This run uses the ASAP7 PDK with modified .lib files. The gates' delay, capacitance and power values were changed, so the results differ from those of the original ASAP7. The other PDK files (.lef, .gds, wire RC) are unchanged.

`config.mk`:
```
export PLATFORM = asap7
export DESIGN_NAME = vga_fb_arbiter
export DESIGN_NICKNAME = d
export VERILOG_FILES = /design/src/rtl/vga_pkg.sv /design/src/rtl/vga_pixel_fifo.sv /design/src/rtl/vga_fb_arbiter.sv
export SDC_FILE = /design/constraint.sdc
export NUM_CORES = 1
export LEC_CHECK = 0
export BUFFER_PORTS_ARGS = -buffer_cell BUFx2_ASAP7_75t_R
export CORE_MARGIN = 0.75
export CORE_UTILIZATION = 40
export CORNER = WC
export CTS_CLUSTER_DIAMETER = 40
export CTS_CLUSTER_SIZE = 20
export DETAILED_ROUTE_END_ITERATION = 6
export PLACE_DENSITY = 0.58
export RECOVER_POWER = 100
export SLEW_MARGIN = 20
export SYNTH_ARGS = -nofsm -noshare
export SYNTH_HDL_FRONTEND = slang
export SYNTH_HIERARCHICAL = 1
export SYNTH_MINIMUM_KEEP_SIZE = 0
export SYNTH_SLANG_ARGS = --single-unit
export WC_NLDM_LIB_FILES = /design/modified/asap7sc7p5t_AO_RVT_SS_nldm_211120.lib /design/modified/asap7sc7p5t_INVBUF_RVT_SS_nldm_220122.lib /design/modified/asap7sc7p5t_OA_RVT_SS_nldm_211120.lib /design/modified/asap7sc7p5t_SIMPLE_RVT_SS_nldm_211120.lib /design/modified/asap7sc7p5t_SEQ_RVT_SS_nldm_220123.lib
```
`constraint.sdc`:
```
# times in ps, capacitances in fF
create_clock -name i_clk -period 820 [get_ports i_clk]
set_clock_uncertainty 5 [all_clocks]
set_input_delay 164 -clock i_clk [delete_from_list [all_inputs] [get_ports i_clk]]
set_output_delay 164 -clock i_clk [all_outputs]
set_load 1 [all_outputs]
```
`src/rtl/vga_pkg.sv`:
```
// Shared types and constants for the VGA framebuffer arbiter slice.
package vga_pkg;

    localparam int H_ACTIVE   = 640;
    localparam int V_ACTIVE   = 480;
    localparam int FB_WORDS   = H_ACTIVE * V_ACTIVE;
    localparam int DATA_W     = 12;
    localparam int ADDR_W     = 19;
    localparam int FIFO_DEPTH = 16;

    typedef logic [DATA_W-1:0] pixel_t;
    typedef logic [ADDR_W-1:0] fb_addr_t;

    typedef enum logic [1:0] {
        WAIT_VS,
        FLUSH,
        RUN
    } arb_state_e;

endpackage

```
`src/rtl/vga_pixel_fifo.sv`:
```
// Scanout prefetch FIFO: first-word-fall-through, synchronous flush,
// simultaneous push and pop allowed (including push while full with pop).
module vga_pixel_fifo
    import vga_pkg::*;
#(
    parameter int DEPTH = 16
) (
    input  logic                     i_clk,
    input  logic                     i_reset,
    input  logic                     flush_i,
    input  logic                     push_i,
    input  logic                     pop_i,
    input  logic [DATA_W-1:0]        data_i,
    output logic [DATA_W-1:0]        data_o,
    output logic [$clog2(DEPTH):0]   count_o,
    output logic                     empty_o
);
    localparam int PW = $clog2(DEPTH);

    pixel_t        mem_q [DEPTH];
    logic [PW-1:0] wr_ptr_q;
    logic [PW-1:0] rd_ptr_q;
    logic [PW:0]   count_q;
    logic [PW:0]   count_d;
    logic          full;
    logic          push_ok;
    logic          pop_ok;

    assign full    = (count_q == (PW+1)'(DEPTH));
    assign empty_o = (count_q == '0);
    assign pop_ok  = pop_i & ~empty_o;
    assign push_ok = push_i & (~full | pop_ok);
    assign data_o  = mem_q[rd_ptr_q];
    assign count_o = count_q;

    // Storage array carries no reset; only pointers and count are control.
    always_ff @(posedge i_clk) begin
        if (push_ok) mem_q[wr_ptr_q] <= data_i;
    end

    // Occupancy follows push/pop; equal push and pop leave it unchanged.
    always_comb begin
        count_d = count_q;
        if (push_ok && !pop_ok)      count_d = count_q + (PW+1)'(1);
        else if (pop_ok && !push_ok) count_d = count_q - (PW+1)'(1);
    end

    // Pointer and count registers, cleared by reset or flush.
    always_ff @(posedge i_clk or posedge i_reset) begin
        if (i_reset) begin
            wr_ptr_q <= '0;
            rd_ptr_q <= '0;
            count_q  <= '0;
        end else if (flush_i) begin
            wr_ptr_q <= '0;
            rd_ptr_q <= '0;
            count_q  <= '0;
        end else begin
            if (push_ok) wr_ptr_q <= wr_ptr_q + PW'(1);
            if (pop_ok)  rd_ptr_q <= rd_ptr_q + PW'(1);
            count_q <= count_d;
        end
    end

endmodule

```
`src/rtl/vga_fb_arbiter.sv`:
```
// Shares a single-port framebuffer RAM between VGA scanout (prefetch FIFO,
// absolute priority) and a pixel writer that takes every other slot.
// Optional macro VGA_FB_ARB_STATS_EN adds o_wr_stall_cnt (blocked-writer cycles).
module vga_fb_arbiter
    import vga_pkg::*;
#(
    parameter int H_ACTIVE   = vga_pkg::H_ACTIVE,
    parameter int V_ACTIVE   = vga_pkg::V_ACTIVE,
    parameter int FIFO_DEPTH = vga_pkg::FIFO_DEPTH
) (
    input  logic              i_clk,
    input  logic              i_reset,
    input  logic              i_vs,
    input  logic              i_activeArea,
    output logic [DATA_W-1:0] o_pixel,
    output logic              o_underflow,
    input  logic              i_wr_valid,
    output logic              o_wr_ready,
    input  logic [ADDR_W-1:0] i_wr_addr,
    input  logic [DATA_W-1:0] i_wr_data,
    output logic              o_mem_en,
    output logic              o_mem_we,
    output logic [ADDR_W-1:0] o_mem_addr,
    output logic [DATA_W-1:0] o_mem_wdata,
    input  logic [DATA_W-1:0] i_mem_rdata
`ifdef VGA_FB_ARB_STATS_EN
    ,
    output logic [15:0]       o_wr_stall_cnt
`endif
);
    localparam int       CNT_W     = $clog2(FIFO_DEPTH) + 1;
    localparam fb_addr_t FRAME_END = ADDR_W'(H_ACTIVE * V_ACTIVE);

    arb_state_e       state_q;
    logic             vs_q;
    fb_addr_t         fetch_addr_q;
    fb_addr_t         fetch_addr_d;
    logic             inflight_q;
    pixel_t           pixel_q;
    logic             underflow_q;
    pixel_t           fifo_data;
    logic [CNT_W-1:0] fifo_count;
    logic             fifo_empty;
    logic             vs_fall;
    logic             vs_rise;
    logic             in_run;
    logic             enter_flush;
    logic             pop_req;
    logic             pop_eff;
    logic             fetch_issue;
    logic             wr_grant;
    logic [CNT_W:0]   credit_used;
    logic [CNT_W:0]   credit_limit;

    assign vs_fall     = vs_q & ~i_vs;
    assign vs_rise     = ~vs_q & i_vs;
    assign in_run      = (state_q == RUN);
    assign enter_flush = vs_fall & (state_q != FLUSH);
    assign pop_req     = in_run & i_activeArea;
    assign pop_eff     = pop_req & ~fifo_empty;

    // A slot is reserved for every read in flight, so the FIFO can never
    // overflow; a same-cycle pop frees one entry, which keeps one fetch per
    // active pixel and leaves no slot to the writer during a burst.
    assign credit_used  = {1'b0, fifo_count} + {{CNT_W{1'b0}}, inflight_q};
    assign credit_limit = (CNT_W+1)'(FIFO_DEPTH) + {{CNT_W{1'b0}}, pop_eff};
    assign fetch_issue  = in_run & (credit_used < credit_limit) & (fetch_addr_q < FRAME_END);

    assign wr_grant    = i_wr_valid & ~fetch_issue;
    assign o_wr_ready  = wr_grant;
    assign o_mem_en    = fetch_issue | wr_grant;
    assign o_mem_we    = wr_grant;
    assign o_mem_addr  = fetch_issue ? fetch_addr_q : (wr_grant ? i_wr_addr : '0);
    assign o_mem_wdata = wr_grant ? i_wr_data : '0;
    assign o_pixel     = pixel_q;
    assign o_underflow = underflow_q;

    // Read data arriving outside RUN belongs to a discarded frame and is dropped.
    vga_pixel_fifo #(
        .DEPTH (FIFO_DEPTH)
    ) u_fifo (
        .i_clk   (i_clk),
        .i_reset (i_reset),
        .flush_i (state_q == FLUSH),
        .push_i  (inflight_q & in_run),
        .pop_i   (pop_req),
        .data_i  (i_mem_rdata),
        .data_o  (fifo_data),
        .count_o (fifo_count),
        .empty_o (fifo_empty)
    );

    // Frame FSM with registered scanout pixel and sticky underflow flag.
    always_ff @(posedge i_clk or posedge i_reset) begin
        if (i_reset) begin
            state_q     <= WAIT_VS;
            vs_q        <= 1'b1;
            pixel_q     <= '0;
            underflow_q <= 1'b0;
        end else begin
            vs_q <= i_vs;
            case (state_q)
                WAIT_VS: if (vs_fall) state_q <= FLUSH;
                FLUSH:   if (vs_rise) state_q <= RUN;
                RUN:     if (vs_fall) state_q <= FLUSH;
                default: state_q <= WAIT_VS;
            endcase
            pixel_q <= pop_eff ? fifo_data : '0;
            if (enter_flush)                underflow_q <= 1'b0;
            else if (pop_req && fifo_empty) underflow_q <= 1'b1;
        end
    end

    // Fetch address restarts in FLUSH and stops advancing at end of frame.
    always_comb begin
        fetch_addr_d = fetch_addr_q;
        if (state_q == FLUSH)  fetch_addr_d = '0;
        else if (fetch_issue)  fetch_addr_d = fetch_addr_q + ADDR_W'(1);
    end

    // Fetch address and one-deep in-flight read marker.
    always_ff @(posedge i_clk or posedge i_reset) begin
        if (i_reset) begin
            fetch_addr_q <= '0;
            inflight_q   <= 1'b0;
        end else begin
            fetch_addr_q <= fetch_addr_d;
            inflight_q   <= fetch_issue;
        end
    end

`ifdef VGA_FB_ARB_STATS_EN
    logic [15:0] stall_cnt_q;
    logic [15:0] stall_cnt_d;

    // Saturating count of cycles the writer was held off by scanout.
    always_comb begin
        stall_cnt_d = stall_cnt_q;
        if (enter_flush)
            stall_cnt_d = '0;
        else if (i_wr_valid && fetch_issue && (stall_cnt_q != 16'hFFFF))
            stall_cnt_d = stall_cnt_q + 16'd1;
    end

    // Stall counter register.
    always_ff @(posedge i_clk or posedge i_reset) begin
        if (i_reset) stall_cnt_q <= '0;
        else         stall_cnt_q <= stall_cnt_d;
    end

    assign o_wr_stall_cnt = stall_cnt_q;
`endif

endmodule

```
`asap7_excerpts/config.mk`:
```
# Excerpt of asap7/config.mk
# A value set with ?= is a default, which the design's own settings replace.
export DONT_USE_CELLS          = *x1p*_ASAP7* *xp*_ASAP7*
export DONT_USE_CELLS          += SDF* ICG*
export IO_PLACER_H             ?= M4
export IO_PLACER_V             ?= M5
export PLACE_DENSITY ?= 0.60
export MIN_ROUTING_LAYER       ?= M2
export MIN_CLK_ROUTING_LAYER   ?= M4
export MAX_ROUTING_LAYER       ?= M7
```
`asap7_excerpts/tech.lef`:
```
# Excerpt of asap7/lef/asap7_tech_1x_201209.lef
LAYER M1
  TYPE ROUTING ;
  DIRECTION VERTICAL ;
  PITCH 0.036 ;
  WIDTH 0.018 ;
END M1
LAYER M2
  TYPE ROUTING ;
  DIRECTION HORIZONTAL ;
  WIDTH 0.018 ;
  PITCH 0.045 0.036 ;
END M2
LAYER M3
  TYPE ROUTING ;
  DIRECTION VERTICAL ;
  PITCH 0.036 ;
  WIDTH 0.018 ;
END M3
LAYER M4
  TYPE ROUTING ;
  DIRECTION HORIZONTAL ;
  PITCH 0.048 ;
  WIDTH 0.024 ;
END M4
LAYER M5
  TYPE ROUTING ;
  DIRECTION VERTICAL ;
  PITCH 0.048 ;
  WIDTH 0.024 ;
END M5
LAYER M6
  TYPE ROUTING ;
  DIRECTION HORIZONTAL ;
  PITCH 0.064 ;
  WIDTH 0.032 ;
END M6
LAYER M7
  TYPE ROUTING ;
  DIRECTION VERTICAL ;
  PITCH 0.064 ;
  WIDTH 0.032 ;
  TYPE ROUTING ;
  DIRECTION VERTICAL ;
END M7
# Excerpt of asap7/lef/asap7sc7p5t_28_R_1x_220121a.lef
SITE asap7sc7p5t
  CLASS CORE ;
  SIZE 0.054 BY 0.270 ;
END asap7sc7p5t
```
`asap7_excerpts/setRC.tcl`:
```
# Excerpt of asap7/setRC.tcl
# Resistance in kohm and capacitance in fF, per um of wire. Final timing uses extracted values instead.
set_layer_rc -layer M2 -resistance 4.62311E-02 -capacitance 1.84542E-01
set_layer_rc -layer M3 -resistance 3.63251E-02 -capacitance 1.53955E-01
set_layer_rc -layer M4 -resistance 2.03083E-02 -capacitance 1.89434E-01
set_layer_rc -layer M5 -resistance 1.93005E-02 -capacitance 1.71593E-01
set_layer_rc -layer M6 -resistance 1.18619E-02 -capacitance 1.76146E-01
set_layer_rc -layer M7 -resistance 1.25311E-02 -capacitance 1.47030E-01
set_wire_rc -signal -resistance 3.23151E-02 -capacitance 1.73323E-01
set_wire_rc -clock -resistance 5.13971E-02 -capacitance 1.44549E-01
```
`asap7_excerpts/modified/cells.lib`:
```
/* modified .lib: these are not the original PDK's values */
/* An excerpt, not the whole library; the values are the modified ones that the flow read. Cells:
   for some kinds of gate, the type with the most total area after synthesis (run 1). It also covers
   part of the worst setup path after layout (run 1). Some of that path's arcs have their delay
   table, with only the index points near the path's slews and loads. Of an arc's conditions, only
   those that set its delay on the path are kept. Further tables are examples, with their first few
   index points only. Units and nominal conditions, the same in each file, are given once.
   Everything else is left out. */
/* /design/modified/asap7sc7p5t_AO_RVT_SS_nldm_211120.lib (modified) */
library (asap7sc7p5t_AO_RVT_SS_nldm_211120) {
  delay_model : table_lookup;
  capacitive_load_unit (1,ff);
  leakage_power_unit : "1pW";
  time_unit : "1ps";
  voltage_unit : "1V";
  input_threshold_pct_fall : 50;
  input_threshold_pct_rise : 50;
  nom_voltage : 0.63;
  output_threshold_pct_fall : 50;
  output_threshold_pct_rise : 50;
  slew_lower_threshold_pct_fall : 10;
  slew_lower_threshold_pct_rise : 10;
  slew_upper_threshold_pct_fall : 90;
  slew_upper_threshold_pct_rise : 90;
  lu_table_template (delay_template_7x7_x1) {
    variable_1 : input_net_transition;
    variable_2 : total_output_net_capacitance;
  }
  power_lut_template (power_template_7x7_x1) {
    variable_1 : input_transition_time;
    variable_2 : total_output_net_capacitance;
  }
  cell (AO21x1_ASAP7_75t_R) {
    area : 0.08748;
    leakage_power () {
      value : 1563.66;
    }
    pin (Y) {
      direction : output;
      function : "(A1 * A2) + (B)";
      internal_power () {
        related_pin : "B";
        when : "(!A1 * !A2)";
        rise_power (power_template_7x7_x1) {
          index_1 ("5, 10, 20");
          index_2 ("0.72, 1.44");
          values ( \
            "0.0726593, 0.0750429", \
            "0.0705546, 0.0730304", \
            "0.0666849, 0.0688755" \
          );
        }
      }
    }
    pin (A1) {
      direction : input;
      capacitance : 0.349864;
      rise_capacitance : 0.349864;
      fall_capacitance : 0.344801;
    }
    pin (A2) {
      direction : input;
      capacitance : 0.359211;
      rise_capacitance : 0.35905;
      fall_capacitance : 0.359211;
    }
    pin (B) {
      direction : input;
      capacitance : 0.359816;
      rise_capacitance : 0.357232;
      fall_capacitance : 0.359816;
    }
  }
  cell (AO32x1_ASAP7_75t_R) {
    area : 0.11664;
    pin (Y) {
      direction : output;
      function : "(A1 * A2 * A3) + (B1 * B2)";
      timing () {
        related_pin : "B1";
        timing_sense : positive_unate;
        timing_type : combinational;
        when : "(A1 * A2 * !A3 * B2)";
        cell_rise (delay_template_7x7_x1) {
          index_1 ("20, 40, 80, 160");
          index_2 ("0.72, 1.44");
          values ( \
            "19.9886, 23.2297", \
            "23.3807, 26.6176", \
            "28.9039, 32.2731", \
            "36.5989, 40.1602" \
          );
        }
      }
    }
    pin (A1) {
      direction : input;
      capacitance : 0.317545;
      rise_capacitance : 0.315592;
      fall_capacitance : 0.317545;
    }
    pin (A2) {
      direction : input;
      capacitance : 0.260341;
      rise_capacitance : 0.260341;
      fall_capacitance : 0.258517;
    }
    pin (A3) {
      direction : input;
      capacitance : 0.293185;
      rise_capacitance : 0.293185;
      fall_capacitance : 0.290587;
    }
    pin (B1) {
      direction : input;
      capacitance : 0.282467;
      rise_capacitance : 0.282467;
      fall_capacitance : 0.282307;
    }
    pin (B2) {
      direction : input;
      capacitance : 0.253704;
      rise_capacitance : 0.253704;
      fall_capacitance : 0.250855;
    }
  }
}
/* /design/modified/asap7sc7p5t_INVBUF_RVT_SS_nldm_220122.lib (modified) */
library (asap7sc7p5t_INVBUF_RVT_SS_nldm_211120) {
  lu_table_template (delay_template_7x7_x1) {
    variable_1 : input_net_transition;
    variable_2 : total_output_net_capacitance;
  }
  power_lut_template (power_template_7x7_x1) {
    variable_1 : input_transition_time;
    variable_2 : total_output_net_capacitance;
  }
  cell (BUFx2_ASAP7_75t_R) {
    area : 0.0729;
    leakage_power () {
      value : 2281.94;
    }
    pin (Y) {
      direction : output;
      function : "A";
      timing () {
        related_pin : "A";
        timing_sense : positive_unate;
        timing_type : combinational;
        cell_rise (delay_template_7x7_x1) {
          index_1 ("5, 10, 20, 40");
          index_2 ("1.44, 2.88, 5.76, 11.52, 23.04");
          values ( \
            "15.3765, 18.714, 24.8002, 36.5699, 59.8603", \
            "16.5716, 19.9241, 25.9477, 37.7688, 61.0086", \
            "18.8351, 22.1574, 28.2491, 40.0239, 63.3345", \
            "23.1223, 26.4574, 32.5549, 44.2768, 67.5933" \
          );
        }
      }
      internal_power () {
        related_pin : "A";
        rise_power (power_template_7x7_x1) {
          index_1 ("5, 10");
          index_2 ("1.44, 2.88");
          values ( \
            "0.101331, 0.105947", \
            "0.0999303, 0.104391" \
          );
        }
      }
    }
    pin (A) {
      direction : input;
      capacitance : 0.38494;
      rise_capacitance : 0.38494;
      fall_capacitance : 0.384845;
    }
  }
  cell (INVx1_ASAP7_75t_R) {
    area : 0.04374;
    leakage_power () {
      value : 742.516;
    }
    pin (Y) {
      direction : output;
      function : "!A";
      timing () {
        related_pin : "A";
        timing_sense : negative_unate;
        timing_type : combinational;
        cell_fall (delay_template_7x7_x1) {
          index_1 ("40, 80, 160");
          index_2 ("0.72, 1.44");
          values ( \
            "15.8074, 20.7095", \
            "21.3176, 28.3843", \
            "28.8475, 38.6054" \
          );
        }
      }
    }
    pin (A) {
      direction : input;
      capacitance : 0.376198;
      rise_capacitance : 0.376198;
      fall_capacitance : 0.375773;
    }
  }
}
/* /design/modified/asap7sc7p5t_OA_RVT_SS_nldm_211120.lib (modified) */
library (asap7sc7p5t_OA_RVT_SS_nldm_211120) {
  lu_table_template (delay_template_7x7_x1) {
    variable_1 : input_net_transition;
    variable_2 : total_output_net_capacitance;
  }
  cell (OA211x2_ASAP7_75t_R) {
    area : 0.11664;
    leakage_power () {
      value : 1705.99;
    }
    pin (Y) {
      direction : output;
      function : "(A1 * B * C) + (A2 * B * C)";
      timing () {
        related_pin : "A1";
        timing_sense : positive_unate;
        timing_type : combinational;
        cell_rise (delay_template_7x7_x1) {
          index_1 ("5, 10, 20");
          index_2 ("1.44, 2.88, 5.76");
          values ( \
            "21.187, 24.8407, 30.9567", \
            "21.964, 25.6087, 31.7322", \
            "23.6223, 27.2777, 33.3904" \
          );
        }
      }
    }
    pin (A1) {
      direction : input;
      capacitance : 0.380115;
      rise_capacitance : 0.378045;
      fall_capacitance : 0.380115;
    }
    pin (A2) {
      direction : input;
      capacitance : 0.404379;
      rise_capacitance : 0.404379;
      fall_capacitance : 0.404001;
    }
    pin (B) {
      direction : input;
      capacitance : 0.306551;
      rise_capacitance : 0.306551;
      fall_capacitance : 0.302345;
    }
    pin (C) {
      direction : input;
      capacitance : 0.315131;
      rise_capacitance : 0.315131;
      fall_capacitance : 0.309346;
    }
  }
}
/* /design/modified/asap7sc7p5t_SIMPLE_RVT_SS_nldm_211120.lib (modified) */
library (asap7sc7p5t_SIMPLE_RVT_SS_nldm_211120) {
  lu_table_template (delay_template_7x7_x1) {
    variable_1 : input_net_transition;
    variable_2 : total_output_net_capacitance;
  }
  cell (AND3x1_ASAP7_75t_R) {
    area : 0.08748;
    leakage_power () {
      value : 1794.28;
    }
    pin (Y) {
      direction : output;
      function : "(A * B * C)";
    }
    pin (A) {
      direction : input;
      capacitance : 0.411501;
      rise_capacitance : 0.410285;
      fall_capacitance : 0.411501;
    }
    pin (B) {
      direction : input;
      capacitance : 0.38335;
      rise_capacitance : 0.38335;
      fall_capacitance : 0.376488;
    }
    pin (C) {
      direction : input;
      capacitance : 0.382757;
      rise_capacitance : 0.382757;
      fall_capacitance : 0.374569;
    }
  }
  cell (AND4x1_ASAP7_75t_R) {
    area : 0.10206;
    pin (Y) {
      direction : output;
      function : "(A * B * C * D)";
      timing () {
        related_pin : "C";
        timing_sense : positive_unate;
        timing_type : combinational;
        cell_fall (delay_template_7x7_x1) {
          index_1 ("5, 10, 20");
          index_2 ("5.76, 11.52");
          values ( \
            "42.4538, 67.0666", \
            "43.9472, 68.566", \
            "47.1693, 71.7933" \
          );
        }
      }
    }
    pin (A) {
      direction : input;
      capacitance : 0.414796;
      rise_capacitance : 0.414302;
      fall_capacitance : 0.414796;
    }
    pin (B) {
      direction : input;
      capacitance : 0.383206;
      rise_capacitance : 0.383206;
      fall_capacitance : 0.376599;
    }
    pin (C) {
      direction : input;
      capacitance : 0.380482;
      rise_capacitance : 0.380482;
      fall_capacitance : 0.372726;
    }
    pin (D) {
      direction : input;
      capacitance : 0.394861;
      rise_capacitance : 0.394861;
      fall_capacitance : 0.386101;
    }
  }
  cell (AND5x1_ASAP7_75t_R) {
    area : 0.11664;
    pin (Y) {
      direction : output;
      function : "(A * B * C * D * E)";
      timing () {
        related_pin : "A";
        timing_sense : positive_unate;
        timing_type : combinational;
        cell_rise (delay_template_7x7_x1) {
          index_1 ("40, 80, 160");
          index_2 ("5.76, 11.52");
          values ( \
            "81.8134, 115.074", \
            "90.6858, 123.954", \
            "103.301, 137.382" \
          );
        }
      }
    }
    pin (A) {
      direction : input;
      capacitance : 0.360768;
      rise_capacitance : 0.359458;
      fall_capacitance : 0.360768;
    }
    pin (B) {
      direction : input;
      capacitance : 0.324815;
      rise_capacitance : 0.324815;
      fall_capacitance : 0.31772;
    }
    pin (C) {
      direction : input;
      capacitance : 0.323821;
      rise_capacitance : 0.323821;
      fall_capacitance : 0.315461;
    }
    pin (D) {
      direction : input;
      capacitance : 0.323605;
      rise_capacitance : 0.323605;
      fall_capacitance : 0.31571;
    }
    pin (E) {
      direction : input;
      capacitance : 0.352121;
      rise_capacitance : 0.352121;
      fall_capacitance : 0.342505;
    }
  }
  cell (FAx1_ASAP7_75t_R) {
    area : 0.20412;
    leakage_power () {
      value : 3736.29;
    }
    pin (CON) {
      direction : output;
      function : "(!A * !B) + (!A * !CI) + (!B * !CI)";
      timing () {
        related_pin : "A";
        timing_sense : negative_unate;
        timing_type : combinational;
        cell_rise (delay_template_7x7_x1) {
          index_1 ("5, 10, 20");
          index_2 ("0.72, 1.44, 2.88");
          values ( \
            "17.4145, 22.9855, 34.034", \
            "18.4317, 24.0198, 35.0948", \
            "20.2285, 25.8365, 36.9011" \
          );
        }
      }
    }
    pin (SN) {
      direction : output;
      function : "(A * B * !CI) + (A * !B * CI) + (!A * B * CI) + (!A * !B * !CI)";
    }
    pin (A) {
      direction : input;
      capacitance : 1.37876;
      rise_capacitance : 1.37876;
      fall_capacitance : 1.37606;
    }
    pin (B) {
      direction : input;
      capacitance : 1.50861;
      rise_capacitance : 1.50778;
      fall_capacitance : 1.50861;
    }
    pin (CI) {
      direction : input;
      capacitance : 1.1448;
      rise_capacitance : 1.14103;
      fall_capacitance : 1.1448;
    }
  }
  cell (NAND2x1_ASAP7_75t_R) {
    area : 0.08748;
    leakage_power () {
      value : 1132.09;
    }
    pin (Y) {
      direction : output;
      function : "(!A) + (!B)";
      timing () {
        related_pin : "A";
        timing_sense : negative_unate;
        timing_type : combinational;
        cell_rise (delay_template_7x7_x1) {
          index_1 ("40, 80");
          index_2 ("0.72, 1.44");
          values ( \
            "19.7445, 23.7563", \
            "26.659, 32.1345" \
          );
        }
      }
    }
    pin (A) {
      direction : input;
      capacitance : 0.878654;
      rise_capacitance : 0.878654;
      fall_capacitance : 0.847799;
    }
    pin (B) {
      direction : input;
      capacitance : 0.878222;
      rise_capacitance : 0.878134;
      fall_capacitance : 0.878222;
    }
  }
  cell (NOR2x1_ASAP7_75t_R) {
    area : 0.08748;
    leakage_power () {
      value : 1460.73;
    }
    pin (Y) {
      direction : output;
      function : "(!A * !B)";
      timing () {
        related_pin : "A";
        timing_sense : negative_unate;
        timing_type : combinational;
        cell_rise (delay_template_7x7_x1) {
          index_1 ("5, 10, 20");
          index_2 ("0.72, 1.44, 2.88");
          values ( \
            "9.4824, 12.6445, 18.8996", \
            "10.5922, 13.7778, 20.0586", \
            "12.5135, 15.7228, 22.0419" \
          );
        }
      }
    }
    pin (A) {
      direction : input;
      capacitance : 0.723958;
      rise_capacitance : 0.703081;
      fall_capacitance : 0.723958;
    }
    pin (B) {
      direction : input;
      capacitance : 0.735854;
      rise_capacitance : 0.735854;
      fall_capacitance : 0.734527;
    }
  }
  cell (OR3x1_ASAP7_75t_R) {
    area : 0.08748;
    leakage_power () {
      value : 1021.48;
    }
    pin (Y) {
      direction : output;
      function : "(A) + (B) + (C)";
      timing () {
        related_pin : "A";
        timing_sense : positive_unate;
        timing_type : combinational;
        cell_rise (delay_template_7x7_x1) {
          index_1 ("5, 10, 20");
          index_2 ("0.72, 1.44, 2.88");
          values ( \
            "12.3205, 15.4417, 21.4227", \
            "13.4374, 16.574, 22.5831", \
            "15.6649, 18.7848, 24.7256" \
          );
        }
      }
    }
    pin (A) {
      direction : input;
      capacitance : 0.384425;
      rise_capacitance : 0.384425;
      fall_capacitance : 0.383907;
    }
    pin (B) {
      direction : input;
      capacitance : 0.357632;
      rise_capacitance : 0.353016;
      fall_capacitance : 0.357632;
    }
    pin (C) {
      direction : input;
      capacitance : 0.357997;
      rise_capacitance : 0.351743;
      fall_capacitance : 0.357997;
    }
  }
  cell (TIEHIx1_ASAP7_75t_R) {
    area : 0.04374;
    leakage_power () {
      value : 1.03824;
    }
    pin (H) {
      direction : output;
      function : "1";
    }
  }
  cell (XNOR2x2_ASAP7_75t_R) {
    area : 0.16038;
    leakage_power () {
      value : 4755.94;
    }
    pin (Y) {
      direction : output;
      function : "(A * B) + (!A * !B)";
      timing () {
        related_pin : "A";
        timing_sense : positive_unate;
        timing_type : combinational;
        when : "B";
        cell_rise (delay_template_7x7_x1) {
          index_1 ("5, 10, 20");
          index_2 ("1.44, 2.88, 5.76");
          values ( \
            "24.1694, 28.6299, 36.3368", \
            "25.1725, 29.6345, 37.3422", \
            "27.1494, 31.6033, 39.3133" \
          );
        }
      }
    }
    pin (A) {
      direction : input;
      capacitance : 0.884147;
      rise_capacitance : 0.883349;
      fall_capacitance : 0.884147;
    }
    pin (B) {
      direction : input;
      capacitance : 0.841615;
      rise_capacitance : 0.841615;
      fall_capacitance : 0.758175;
    }
  }
}
/* /design/modified/asap7sc7p5t_SEQ_RVT_SS_nldm_220123.lib (modified) */
library (asap7sc7p5t_SEQ_RVT_SS_nldm_220123) {
  lu_table_template (delay_template_7x7) {
    variable_1 : input_net_transition;
    variable_2 : total_output_net_capacitance;
  }
  power_lut_template (passive_power_template_7x1) {
    variable_1 : input_transition_time;
  }
  cell (DFFASRHQNx1_ASAP7_75t_R) {
    area : 0.37908;
    pin (QN) {
      direction : output;
      function : "IQN";
      timing () {
        related_pin : "CLK";
        timing_sense : non_unate;
        timing_type : rising_edge;
        cell_rise (delay_template_7x7) {
          index_1 ("10, 20");
          index_2 ("1.44, 2.88, 5.76, 11.52");
          values ( \
            "49.5312, 57.3488, 70.2908, 92.7925", \
            "51.6923, 59.5109, 72.453, 94.9524" \
          );
        }
      }
    }
    pin (CLK) {
      direction : input;
      capacitance : 0.390584;
      rise_capacitance : 0.390584;
      fall_capacitance : 0.390056;
    }
    pin (D) {
      direction : input;
      capacitance : 0.47503;
      rise_capacitance : 0.47503;
      fall_capacitance : 0.469524;
    }
    pin (RESETN) {
      direction : input;
      capacitance : 0.633622;
      rise_capacitance : 0.633622;
      fall_capacitance : 0.630959;
    }
    pin (SETN) {
      direction : input;
      capacitance : 0.923769;
      rise_capacitance : 0.923769;
      fall_capacitance : 0.92331;
    }
    ff (IQN,IQNN) {
      clear : "!SETN";
      clocked_on : "CLK";
      next_state : "!D";
      preset : "!RESETN";
    }
  }
  cell (DFFHQNx1_ASAP7_75t_R) {
    area : 0.2916;
    leakage_power () {
      value : 2518.59;
    }
    pin (QN) {
      direction : output;
      function : "IQN";
    }
    pin (CLK) {
      direction : input;
      capacitance : 0.401974;
      rise_capacitance : 0.40191;
      fall_capacitance : 0.401974;
      internal_power () {
        when : "(!D * !QN)";
        fall_power (passive_power_template_7x1) {
          index_1 ("5, 10, 20");
          values ( \
            "0.374581, 0.372835, 0.369435" \
          );
        }
      }
    }
    pin (D) {
      direction : input;
      capacitance : 0.472253;
      rise_capacitance : 0.472253;
      fall_capacitance : 0.466791;
    }
    ff (IQN,IQNN) {
      clocked_on : "CLK";
      next_state : "!D";
    }
  }
}
```
# results with the modified .lib
Yosys cells after proc, flatten, opt, wreduce, memory -nomap -nowiden
Memory sizes are Yosys's and may differ from the RTL's.
Index checks and enable logic that the tools add are counted.

storage, ports and cells
  register bits after elaboration = 49
  memory bits (read-only) = 0
  word-level logic and storage cells = 76
  latch bits = 0
  output and inout port bits = 47
  memories = 1
  RAM bits = 192

memory list
  memory        depth  width  rd ports  clocked after memory_dff  wr ports  RTL line              RTL
  u_fifo.mem_q  16     12     1         0                         1         vga_pixel_fifo.sv:20  pixel_t mem_q [DEPTH];

cells by class
  muxes and demuxes = 20
  $lt $le $gt $ge = 2
  reduce and logical (&&, ||, !) cells = 14
  bitwise operators = 17
  $mul = 0
  $add $sub $neg = 7
  shifts and indexed selects = 0
  divide/modulo/power cells = 0
  eq/ne operators = 6

operators with widths
  kind                     count
  $mux W19                 4
  $mux W12                 2
  $add A19 B1 Y19 const B  1
  $lt A19 B19 Y1 const B   1
  $mux W4                  4
  $mux W5                  3
  $and A1 B1 Y1            10
  $add A4 B1 Y4 const B    2
  $reduce_bool A2 Y1       4
  $add A5 B1 Y6            1
  $add A5 B1 Y6 const A    1
  $lt A6 B6 Y1             1
  $add A5 B1 Y5 const B    1
  $eq A5 B5 Y1 const B     1
  $logic_not A5 Y1         1
  $not A1 Y1               5
  $sub A5 B1 Y5 const B    1
  $mux W1                  4
  $mux W2                  2
  $ne A2 B1 Y1 const B     2
  $pmux W2 S2              1
  $logic_and A1 B1 Y1      3
  $reduce_bool A3 Y1       1
  $eq A2 B1 Y1 const B     1
  7 further kinds          9

Longest topological paths before layout
Gate-level depths: netlist (run 1).

  depth after elaboration = 11
  depth in mapped cells = 14

Cells and area by module
The synthesis (run 1) kept the hierarchy.

by module, submodules not included
  module          instances  cells an instance  area each (um2)
  vga_pixel_fifo  1          1322               156.400
  vga_fb_arbiter  1          272                33.417

Worst setup path after synthesis (run 1)
OpenSTA, ideal clock, no wires.

  path type = input -> output
  from = in i_activeArea
  to = out o_mem_addr[10]
  stages on the path = 7
  arrival time = 342.1 ps
  path slack = 308.9 ps
  required time = 651.0 ps
  cells stage by stage = AND4x1 AO21x1 NAND2x1 AND2x2 BUFx2 AO32x1 BUFx2

between the ends
  cells in the longest elaborated chain, start to end = 10

RTL lines
  what                        RTL line              RTL
  start, declared             vga_fb_arbiter.sv:14  input logic i_activeArea,
  $and A1 B1 Y1               vga_fb_arbiter.sv:59  assign pop_req = in_run & i_activeArea;
  $and A1 B1 Y1               vga_fb_arbiter.sv:60  assign pop_eff = pop_req & ~fifo_empty;
  $add A5 B1 Y6               vga_fb_arbiter.sv:66  assign credit_limit = (CNT_W+1)'(FIFO_DEPTH) + {{CNT_W{1'b0}}, pop_eff};
  $lt A6 B6 Y1                vga_fb_arbiter.sv:67  assign fetch_issue = in_run & (credit_used < credit_limit) & (fetch_addr_q < FRAME_END);
  $and A1 B1 Y1 (2 in a row)  vga_fb_arbiter.sv:67
  $not A1 Y1                  vga_fb_arbiter.sv:69  assign wr_grant = i_wr_valid & ~fetch_issue;
  $and A1 B1 Y1               vga_fb_arbiter.sv:69
  named net o_mem_we          vga_fb_arbiter.sv:22  output logic o_mem_we,
  $mux W19 (2 in a row)       vga_fb_arbiter.sv:73  assign o_mem_addr = fetch_issue ? fetch_addr_q : (wr_grant ? i_wr_addr : '0);
  end, declared               vga_fb_arbiter.sv:23  output logic [ADDR_W-1:0] o_mem_addr,

The timed path passes the listed nets, and every way through them passes these cells.

Worst setup path in the final report (run 1)
  from = reg u_fifo.count_q[4], in the netlist u_fifo/count_o[4]
  to = out o_mem_addr[9]

between the ends
  cells in the longest elaborated chain, start to end = 11
  elaborated cells on any way between the ends = 12
  classes of those cells = add/sub: 2; order compare: 1; mux: 2; bitwise: 6; reduce/logical: 1

RTL lines
  what                          RTL line              RTL
  start, declared               vga_pixel_fifo.sv:23  logic [PW:0] count_q;
  start signal, assigned        vga_pixel_fifo.sv:61  count_q <= count_d;
  $logic_not A5 Y1 *            vga_pixel_fifo.sv:30  assign empty_o = (count_q == '0);
  named net fifo_empty          vga_fb_arbiter.sv:43  logic fifo_empty;
  $not A1 Y1 *                  vga_fb_arbiter.sv:60
  $and A1 B1 Y1 *               vga_fb_arbiter.sv:60
  $add A5 B1 Y6 *               vga_fb_arbiter.sv:66
  $lt A6 B6 Y1 *                vga_fb_arbiter.sv:67
  $and A1 B1 Y1 * (2 in a row)  vga_fb_arbiter.sv:67
  $not A1 Y1                    vga_fb_arbiter.sv:69
  $and A1 B1 Y1                 vga_fb_arbiter.sv:69
  $mux W19                      vga_fb_arbiter.sv:73
  $mux W19 *                    vga_fb_arbiter.sv:73

Mark *: on every way through the listed nets, which the timed path passes. The rest lies on a longest branch.

Use of the excerpt's cells after synthesis (run 1)
instances and area
  library cell      count  total area (um2)
  DFFHQNx1          192    55.987
  BUFx2             306    22.307
  DFFASRHQNx1       49     18.575
  AO21x1            198    17.321
  NAND2x1           138    12.072
  NOR2x1            127    11.110
  OA211x2           93     10.848
  INVx1             149    6.517
  AND3x1            55     4.811
  OR3x1             40     3.499
  AND4x1            22     2.245
  AO32x1            19     2.216
  XNOR2x2           6      0.962
  AND5x1            4      0.467
  FAx1              2      0.408
  TIEHIx1           2      0.087
  other types (21)  192    20.383
  total             1594   189.817

Slew, load and delay along the final worst setup path (run 1)
Loads are pin plus wire capacitance. Wire resistance can move a delay away from a plain table lookup.

start of the path
  path type = register -> output
  clock arrival at the launching flip-flop = 67.4 ps

arcs
  library cell  pins       transitions   input wire delay (ps)  input transition (ps)  load (fF)  arc delay (ps)
  DFFASRHQNx1   CLK to QN  rise to rise  0.0                    13.6                   5.15       68.1
  AND5x1        A to Y     rise to rise  0.5                    55.7                   2.94       68.8
  INVx1         A to Y     rise to fall  0.2                    49.5                   0.89       18.4
  AND4x1        C to Y     fall to fall  0.1                    18.7                   6.19       47.8
  AO21x1        A1 to Y    fall to fall  0.6                    62.2                   10.98      49.4
  NAND2x1       A to Y     fall to rise  4.0                    68.4                   0.40       22.4
  BUFx2         A to Y     rise to rise  0.0                    22.5                   20.25      55.0
  AND2x2        B to Y     rise to rise  4.8                    102.4                  8.54       67.0
  AO32x1        B1 to Y    rise to rise  1.6                    63.9                   0.77       26.9
  BUFx2         A to Y     rise to rise  0.1                    12.4                   1.18       16.5

at the end point
  arrival time = 519.7 ps
  required time = 651.0 ps
  path slack = 131.3 ps

# results with the modified .lib
==> results_dict.tcl, run 1 <==
set metrics [dict create \
    status "complete, but fails checks" \
    violations "max-slew violations" \
    grt_max_degree 109 \
    min_path_type "reg -> reg" \
    cts_resized 0 \
    wl_um 3681 \
    vias 11980 \
    synth_xor_area_share_pct 0.6836 \
    critPathSlowestCell "AND5x1" \
    powerDensity_mw_per_mm2 3103 \
    clock_power_share_pct 28.7 \
    synth_compound_area_share_pct 22.08 \
    intPower_w 0.0003926 \
    critPathMaxStageDelay_ps 69 \
    hold_buffers 0 \
    syn-cell-area_um2 189.8 \
    path_delay_family "simple AND/OR/NAND/NOR gates" \
    grt_pass1_wl_um 5591 \
    cpMostUsedCell "BUFx2" \
    vias_per_cell 7.426 \
    worstReg2RegEnd "fetch_addr_q[6]$_DFFE_PP0P_" \
    finalSetupTns_ps 0 \
    std_cell_rows 80 \
    cp_cell_sequence "AND5x1, INVx1, AND4x1, AO21x1, NAND2x1, BUFx2, AND2x2, AO32x1, BUFx2" \
    die_x_um 23.28 \
    clkLatencyLatePin_ps 68 \
    max-slew-margin-rel_pct -17.79 \
    arrival_ps 520 \
    synth_top_area_cell "DFFHQNx1" \
    crit_required_ps 651 \
    wl_per_cell_um 2.282 \
    grt_usage_pct 7.973 \
    core_region_area_um2 470.1 \
    worstHoldPathCells 1 \
    dr.pass1.iters 4 \
    hp-start "u_fifo/mem_q[1][9]$_DFFE_PP_" \
    period_share_pct 83.99 \
    cts_tree "done" \
    crit_path_end_kind "output port" \
    area_delta_synth_final_pct -1.674 \
    fp.dieH_um 23.28 \
    place_hpwl_um 2331 \
    maxSlewViolCount 37 \
    setup.worst_path.start_class "register" \
    io_buffers 94 \
    cts_root_buf "BUFx8" \
    power_switching_w 0.0001845 \
    yosysUniqueCellTypes 37 \
    clockBufferDepth 3 \
    irDropWorstVdd_mv 1.889 \
    grt_pass1_vias 10420 \
    worstPathMaxFanout 34 \
    worst_slew_pin_slew_ps 376.9 \
    p_leak_nw 2145 \
    crit_buf_inv 3 \
    ff2ff_path_depth 9 \
    synth_comb_area_leader "compound AO/OA/AOI/OAI gates" \
    final-hold-violation-count 0 \
    rr_startpoint "u_fifo/count_o[4]$_DFFE_PP0P_" \
    path_clk_slew_ps 14 \
    rsz0062_at_grt "no" \
    synth-adder-area-share_pct 0.2151 \
    diodes 0 \
    finalNetCount 1497 \
    switching_share_pct 31.86 \
    clock-sinks 241 \
    ant_nets 0 \
    maxCapViolations 0 \
    setup.worst_path.class "reg -> out" \
    combPwrFrac_pct 28.3 \
    ys_ff_latch 241 \
    pin_count 95 \
    cts.htree.levels 1 \
    layout.cells.most_common "AO21x1" \
    whs_ps 34.66 \
    drive_above_1_share_pct 23.61 \
    mostFrequentLayoutCells "AO21x1 (198), DFFHQNx1 (192), INVx1 (154), NAND2x1 (138), NOR2x1 (127)" \
    pwr-share-seq_pct 43.0 \
    r2r_slack_ps 333 \
    drtIter0Drc 262 \
    hold_path_end "u_fifo/mem_q[1][9]$_DFFE_PP_" \
    start_util_pct 40.38 \
    synth_top_cell_area_share_pct 29.50 \
    synth_area_leaders "DFFHQNx1 (29%), BUFx2 (12%), DFFASRHQNx1 (9.8%), AO21x1 (9.1%), NAND2x1 (6.4%)" \
    fmax_mhz 1452 \
    setup-violations-final 0 \
    gp_congestion 0.5681 \
    die-area_um2 542.1 \
    drc_errors 0 \
    yosys.area_share.simple_pct 21.19 \
    overflow 0 \
    syn_inst 1594 \
    postCtsSetupBuffers 0 \
    period_minus_slack_ps 688.7 \
    numCtsBuffers 16 \
    yosysWarnings 33 \
    yosysSeqAreaShare_pct 39.28 \
    synth_area_per_cell_um2 0.1191 \
]
==> power groups by stage <==
stage	clock network [W]	logic, W	registers (W)
global route	0.000178	0.000173	0.000250
floorplan	0	0.000158	0.000250
CTS	0.000170	0.000163	0.000249
detailed placement	0	0.000162	0.000253
finish	0.000167	0.000164	0.000249
global placement	0	0.000162	0.000253
==> cell families (layout without fill, tap and decap cells) <==
family | after synthesis | after routing
buffers and inverters | 480 | 292
AND/OR/NAND/NOR | 448 | 448
XOR/XNOR | 8 | 8
other | 2 | 49
flip-flops | 241 | 241
AO/OA/AOI/OAI | 413 | 413
adder cells (fa/ha/maj) | 2 | 2
==> metrics by stage <==
stage / utilization [%] / total power (W) / setup slack (ps) / cell area, um^2 / cells
floorplan: - / 0.0004080 / 308.9 / 191.9 / 1641
global placement: 38.23 / 0.0004150 / 188.8 / 179.7 / 1576
detailed placement: 38.38 / 0.0004155 / 182.4 / 180.4 / 1581
CTS: 39.63 / 0.0005823 / 157.0 / 186.3 / 1605
global route: 39.71 / 0.0006015 / 104.2 / 186.6 / 1613
finish: 39.71 / 0.0005792 / 131.3 / 186.6 / 1613
==> synth_stat cells <==
| cell type | instances |
|---|---|
| AND2x2 | 30 |
| AND3x1 | 55 |
| AND4x1 | 22 |
| AND5x1 | 4 |
| AND5x2 | 1 |
| AO21x1 | 198 |
| AO221x1 | 3 |
| AO22x1 | 1 |
| AO32x1 | 19 |
| AOI211x1 | 3 |
| AOI21x1 | 2 |
| AOI22x1 | 1 |
| BUFx12f | 1 |
| BUFx2 | 306 |
| BUFx3 | 17 |
| BUFx6f | 3 |
| DFFASRHQNx1 | 49 |
| DFFHQNx1 | 192 |
| FAx1 | 2 |
| INVx1 | 149 |
| INVx2 | 3 |
| INVx8 | 1 |
| NAND2x1 | 138 |
| NOR2x1 | 127 |
| NOR3x1 | 2 |
| OA211x2 | 93 |
| OA21x2 | 57 |
| OAI21x1 | 35 |
| OAI22x1 | 1 |
| OR2x2 | 18 |
| OR3x1 | 40 |
| OR4x1 | 5 |
| OR5x1 | 6 |
| TIEHIx1 | 2 |
| XNOR2x1 | 1 |
| XNOR2x2 | 6 |
| XOR2x2 | 1 |
==> layout make-up <==
cell class,count,area [um^2]
Fill cell,2336,283.4
Multi-Input combinational cell,871,83.66
Sequential cell,241,74.56
Timing Repair Buffer,115,8.879
Inverter,153,6.838
Clock buffer,18,5.118
Tap cell,160,4.666
Tie cell,49,2.143
Clock inverter,6,0.7727
==> per-layer routing <==
metal	track usage, %	vias up	wire, um
M5	1.075	0	65
M4	1.247	58	256
M1	-	4696	-
M3	15.73	548	1705
M7	0	-	0
M2	20.80	6676	1653
M6	0	0	0
==> registers in the layout, summed over array words and instances, names as in the netlist <==
signal,flops
u_fifo/mem_q,192
fetch_addr_q,19
o_pixel,12
u_fifo/count_o,5
u_fifo/rd_ptr_q,4
u_fifo/wr_ptr_q,4
state_q,2
inflight_q,1
o_underflow,1
vs_q,1
==> how the worst max path moves through the flow <==
| stage | startpoint | endpoint | slack (ps) | cells after the start |
|---|---|---|---|---|
| 6_report | u_fifo/count_o[4]$_DFFE_PP0P_ | o_mem_addr[9] | 131 | 9 |
| 5_1_grt | u_fifo/count_o[4]$_DFFE_PP0P_ | o_mem_addr[8] | 104 | 9 |
| 4_1_cts | u_fifo/count_o[0]$_DFFE_PP0P_ | o_mem_addr[9] | 157 | 9 |
| 3_5_place_dp | i_activeArea | o_mem_addr[18] | 182 | 8 |
| 3_3_place_gp | i_activeArea | o_mem_addr[5] | 189 | 8 |
| 2_1_floorplan | i_activeArea | o_mem_addr[10] | 309 | 7 |
(Power assumes the default switching activity.)
==> inputs of run 2 (changes only) <==
--- a/config.mk
+++ b/config.mk
@@ -5,6 +5,7 @@
 export SDC_FILE = /design/constraint.sdc
 export NUM_CORES = 1
 export LEC_CHECK = 0
+export ABC_AREA = 1
 export BUFFER_PORTS_ARGS = -buffer_cell BUFx2_ASAP7_75t_R
 export CORE_MARGIN = 0.75
 export CORE_UTILIZATION = 40
@@ -12,7 +13,7 @@
 export CTS_CLUSTER_DIAMETER = 40
 export CTS_CLUSTER_SIZE = 20
 export DETAILED_ROUTE_END_ITERATION = 6
-export PLACE_DENSITY = 0.58
+export PLACE_DENSITY = 0.57
 export RECOVER_POWER = 100
 export SLEW_MARGIN = 20
 export SYNTH_ARGS = -nofsm -noshare
==> constraint.sdc (replaced) <==
# times in ps, capacitances in fF
create_clock -name i_clk -period 660 [get_ports i_clk]
set_clock_uncertainty 5 [all_clocks]
set_input_delay 132 -clock i_clk [delete_from_list [all_inputs] [get_ports i_clk]]
set_output_delay 132 -clock i_clk [all_outputs]
set_load 1 [all_outputs]
# results with the modified .lib
==> run 2 against run 1 <==
The run still ends with max-slew violations unresolved. Count of clock-buffer cells in the layout did not move. Utilization rose by 0.95 points. Largest cell class unchanged. Die area rose by 6.8%.
==> results_dict.tcl, run 2 <==
set metrics [dict create \
    layout.cells.most_common "AOI21x1" \
    drtIter0Drc 181 \
    setup-violations-final 0 \
    yosysWarnings 33 \
    irDropWorstVdd_mv 1.570 \
    start_util_pct 40.36 \
    drc_errors 0 \
    die_x_um 24.06 \
    core_region_area_um2 504.6 \
    cts_resized 0 \
    pin_count 95 \
    period_minus_slack_ps 575.1 \
    grt_pass1_wl_um 6805 \
    grt_max_degree 91 \
    pre_cts_slack_ps 159.2 \
    critPathSlowestCell "AO21x1" \
    top_register "u_fifo/mem_q" \
    status "complete, but fails checks" \
    ant_nets 0 \
    fp.dieH_um 24.06 \
    setup.worst_path.class "reg -> out" \
    maxCapViolations 0 \
    grt_use_m4_pct 1.674 \
    instances_no_fill 1781 \
    cts.htree.levels 1 \
    numCtsBuffers 16 \
    use_m3_pct 19.31 \
    syn-cell-area_um2 203.7 \
    cp_cell_sequence "NAND2x1, NOR2x1, NAND2x1, INVx1, NOR3x1, INVx1, AOI21x1, AO21x1, BUFx6f, INVx1, BUFx2" \
    synth_commonest_cells "AOI21x1 (330), INVx1 (257), AO21x1 (240)" \
    synth_area_leaders "DFFHQNx1 (27%), AOI21x1 (19%), AO21x1 (10%), DFFASRHQNx1 (9.1%), INVx1 (5.5%)" \
    yosysUniqueCellTypes 38 \
    violations "max-slew violations" \
    powerDensity_mw_per_mm2 3652 \
    arrival_ps 438 \
    mostFrequentLayoutCells "AOI21x1 (330), INVx1 (272), AO21x1 (240), DFFHQNx1 (192), BUFx2 (97)" \
    cts_tree "done" \
    overflow 0 \
    die-area_um2 579.0 \
    vias 13310 \
    finalSetupTns_ps 0 \
    final-hold-violation-count 0 \
    std_cell_rows 83 \
    place_hpwl_um 2727 \
    cpMostUsedCell "INVx1" \
    clkLatencyLatePin_ps 68 \
    clockBufferDepth 3 \
    syn_inst 1617 \
    grt_usage_pct 9.278 \
    grt.m2_usage_pct 22.85 \
    hold_buffers 0 \
    path_clk_slew_ps 13 \
    top_usage_layer "M2" \
    wl_um 4488 \
    worst_slew_pin_slew_ps 387.6 \
    synth_area_per_cell_um2 0.1259 \
    fmax_mhz 1739 \
    rsz0062_at_grt "no" \
    layout_setup_ws_ps 84.92 \
    async_reset_ff_share_pct 20.33 \
    synth_top_cell_area_share_pct 27.49 \
    setup.worst_path.start_class "register" \
    whs_ps 43.11 \
    io_buffers 94 \
    wl_per_cell_um 2.520 \
    yosysSeqAreaShare_pct 36.61 \
    max-slew-margin-rel_pct -21.14 \
    p_total_w 0.0007492 \
    synth_top_area_cell "DFFHQNx1" \
    dr.pass1.iters 4 \
    placedCellCount 1758 \
    maxSlewViolCount 229 \
    crit_required_ps 523 \
    postCtsSetupBuffers 0 \
    finalNetCount 1660 \
    grt_pass1_vias 11950 \
    min_path_type "reg -> reg" \
    p_leak_nw 2273 \
    gp_congestion 0.5413 \
    clock-sinks 241 \
    cts_root_buf "BUFx8" \
    largest_register_ffs 192 \
    crit_path_end_kind "output port" \
    ys_ff_latch 241 \
    area_delta_synth_final_pct 0.7307 \
    yosysMostFrequentCell "AOI21x1" \
    period_share_pct 87.13 \
    worstPathMaxFanout 20 \
    vias_per_cell 7.472 \
    diodes 0 \
    drive_above_1_share_pct 14.49 \
    synthFlopType "DFFHQNx1" \
    critPathMaxStageDelay_ps 73 \
]
[run 2: worst paths after layout]
check | startpoint | endpoint | slack [ps] | cells after the start
max | u_fifo/count_o[1]$_DFFE_PP0P_ | o_mem_we | 85 | 11
min | u_fifo/mem_q[4][1]$_DFFE_PP_ | u_fifo/mem_q[4][1]$_DFFE_PP_ | 43 | 3
max reg2reg | u_fifo/wr_ptr_q[2]$_DFFE_PP0P_ | u_fifo/mem_q[3][9]$_DFFE_PP_ | 127 | 6
min reg2reg | u_fifo/mem_q[4][1]$_DFFE_PP_ | u_fifo/mem_q[4][1]$_DFFE_PP_ | 43 | 3
max in group asynchronous | i_reset | vs_q$_DFF_PP1_ | 369 | 2
min in group asynchronous | i_reset | u_fifo/count_o[4]$_DFFE_PP0P_ | 105 | 2
[run 2: layout make-up]
cell class / instances / area (um^2)
clock buffers: 18 / 5.118
flip-flops and latches: 241 / 74.56
clock inverters: 5 / 0.7290
well taps: 166 / 4.841
tie cells: 49 / 2.143
inverters: 283 / 12.90
repair buffers: 102 / 7.567
multi-input cells: 917 / 97.28
fillers: 2528 / 299.5
[run 2: cells by family after synthesis]
kind of cell	after synthesis	share of synthesized area, %
buffers and inverters	457	14.91
other	2	0.04296
DFF	241	36.61
and+or+nand+nor	227	11.81
AOI/OAI and AO/OA	682	35.95
adders and majority gates	2	0.2005
xor gates and xnor gates	6	0.4725
[run 2: worst max-delay path: cells and delay by family (launching register included)]
family                 cells  cell delay [ps]
buffers and inverters      5              119
and+or+nand+nor            4               93
AOI/OAI and AO/OA          2               86
DFF                        1               68
[run 2: routing by layer]
| metal | part of all wire (%) | wire (um) | vias to the layer above |
|---|---|---|---|
| M1 | - | - | 5088 |
| M2 | 43 | 1920 | 7607 |
| M3 | 48 | 2176 | 568 |
| M4 | 7.5 | 337 | 44 |
| M5 | 1.2 | 53 | 0 |
| M6 | 0 | 0 | 0 |
| M7 | 0 | 0 | - |
[run 2: report_power, final]
group / switching, W / internal [W] / total (W) / leakage [nW]
clock network: 0.000109 / 0.0000980 / 0.000207 / 143
logic: 0.000141 / 0.0000995 / 0.000242 / 1640
registers: 0.0000131 / 0.000286 / 0.000300 / 486
total: 0.000263 / 0.000484 / 0.000749 / 2270
[run 2: metrics by stage]
step / cell area (um^2) / util [%]
5_1_grt: 205.1 / 40.65
6_report: 205.1 / 40.65
3_5_place_dp: 201.0 / 39.83
2_1_floorplan: 205.7 / -
3_3_place_gp: 201.0 / 39.83
4_1_cts: 206.8 / 40.98
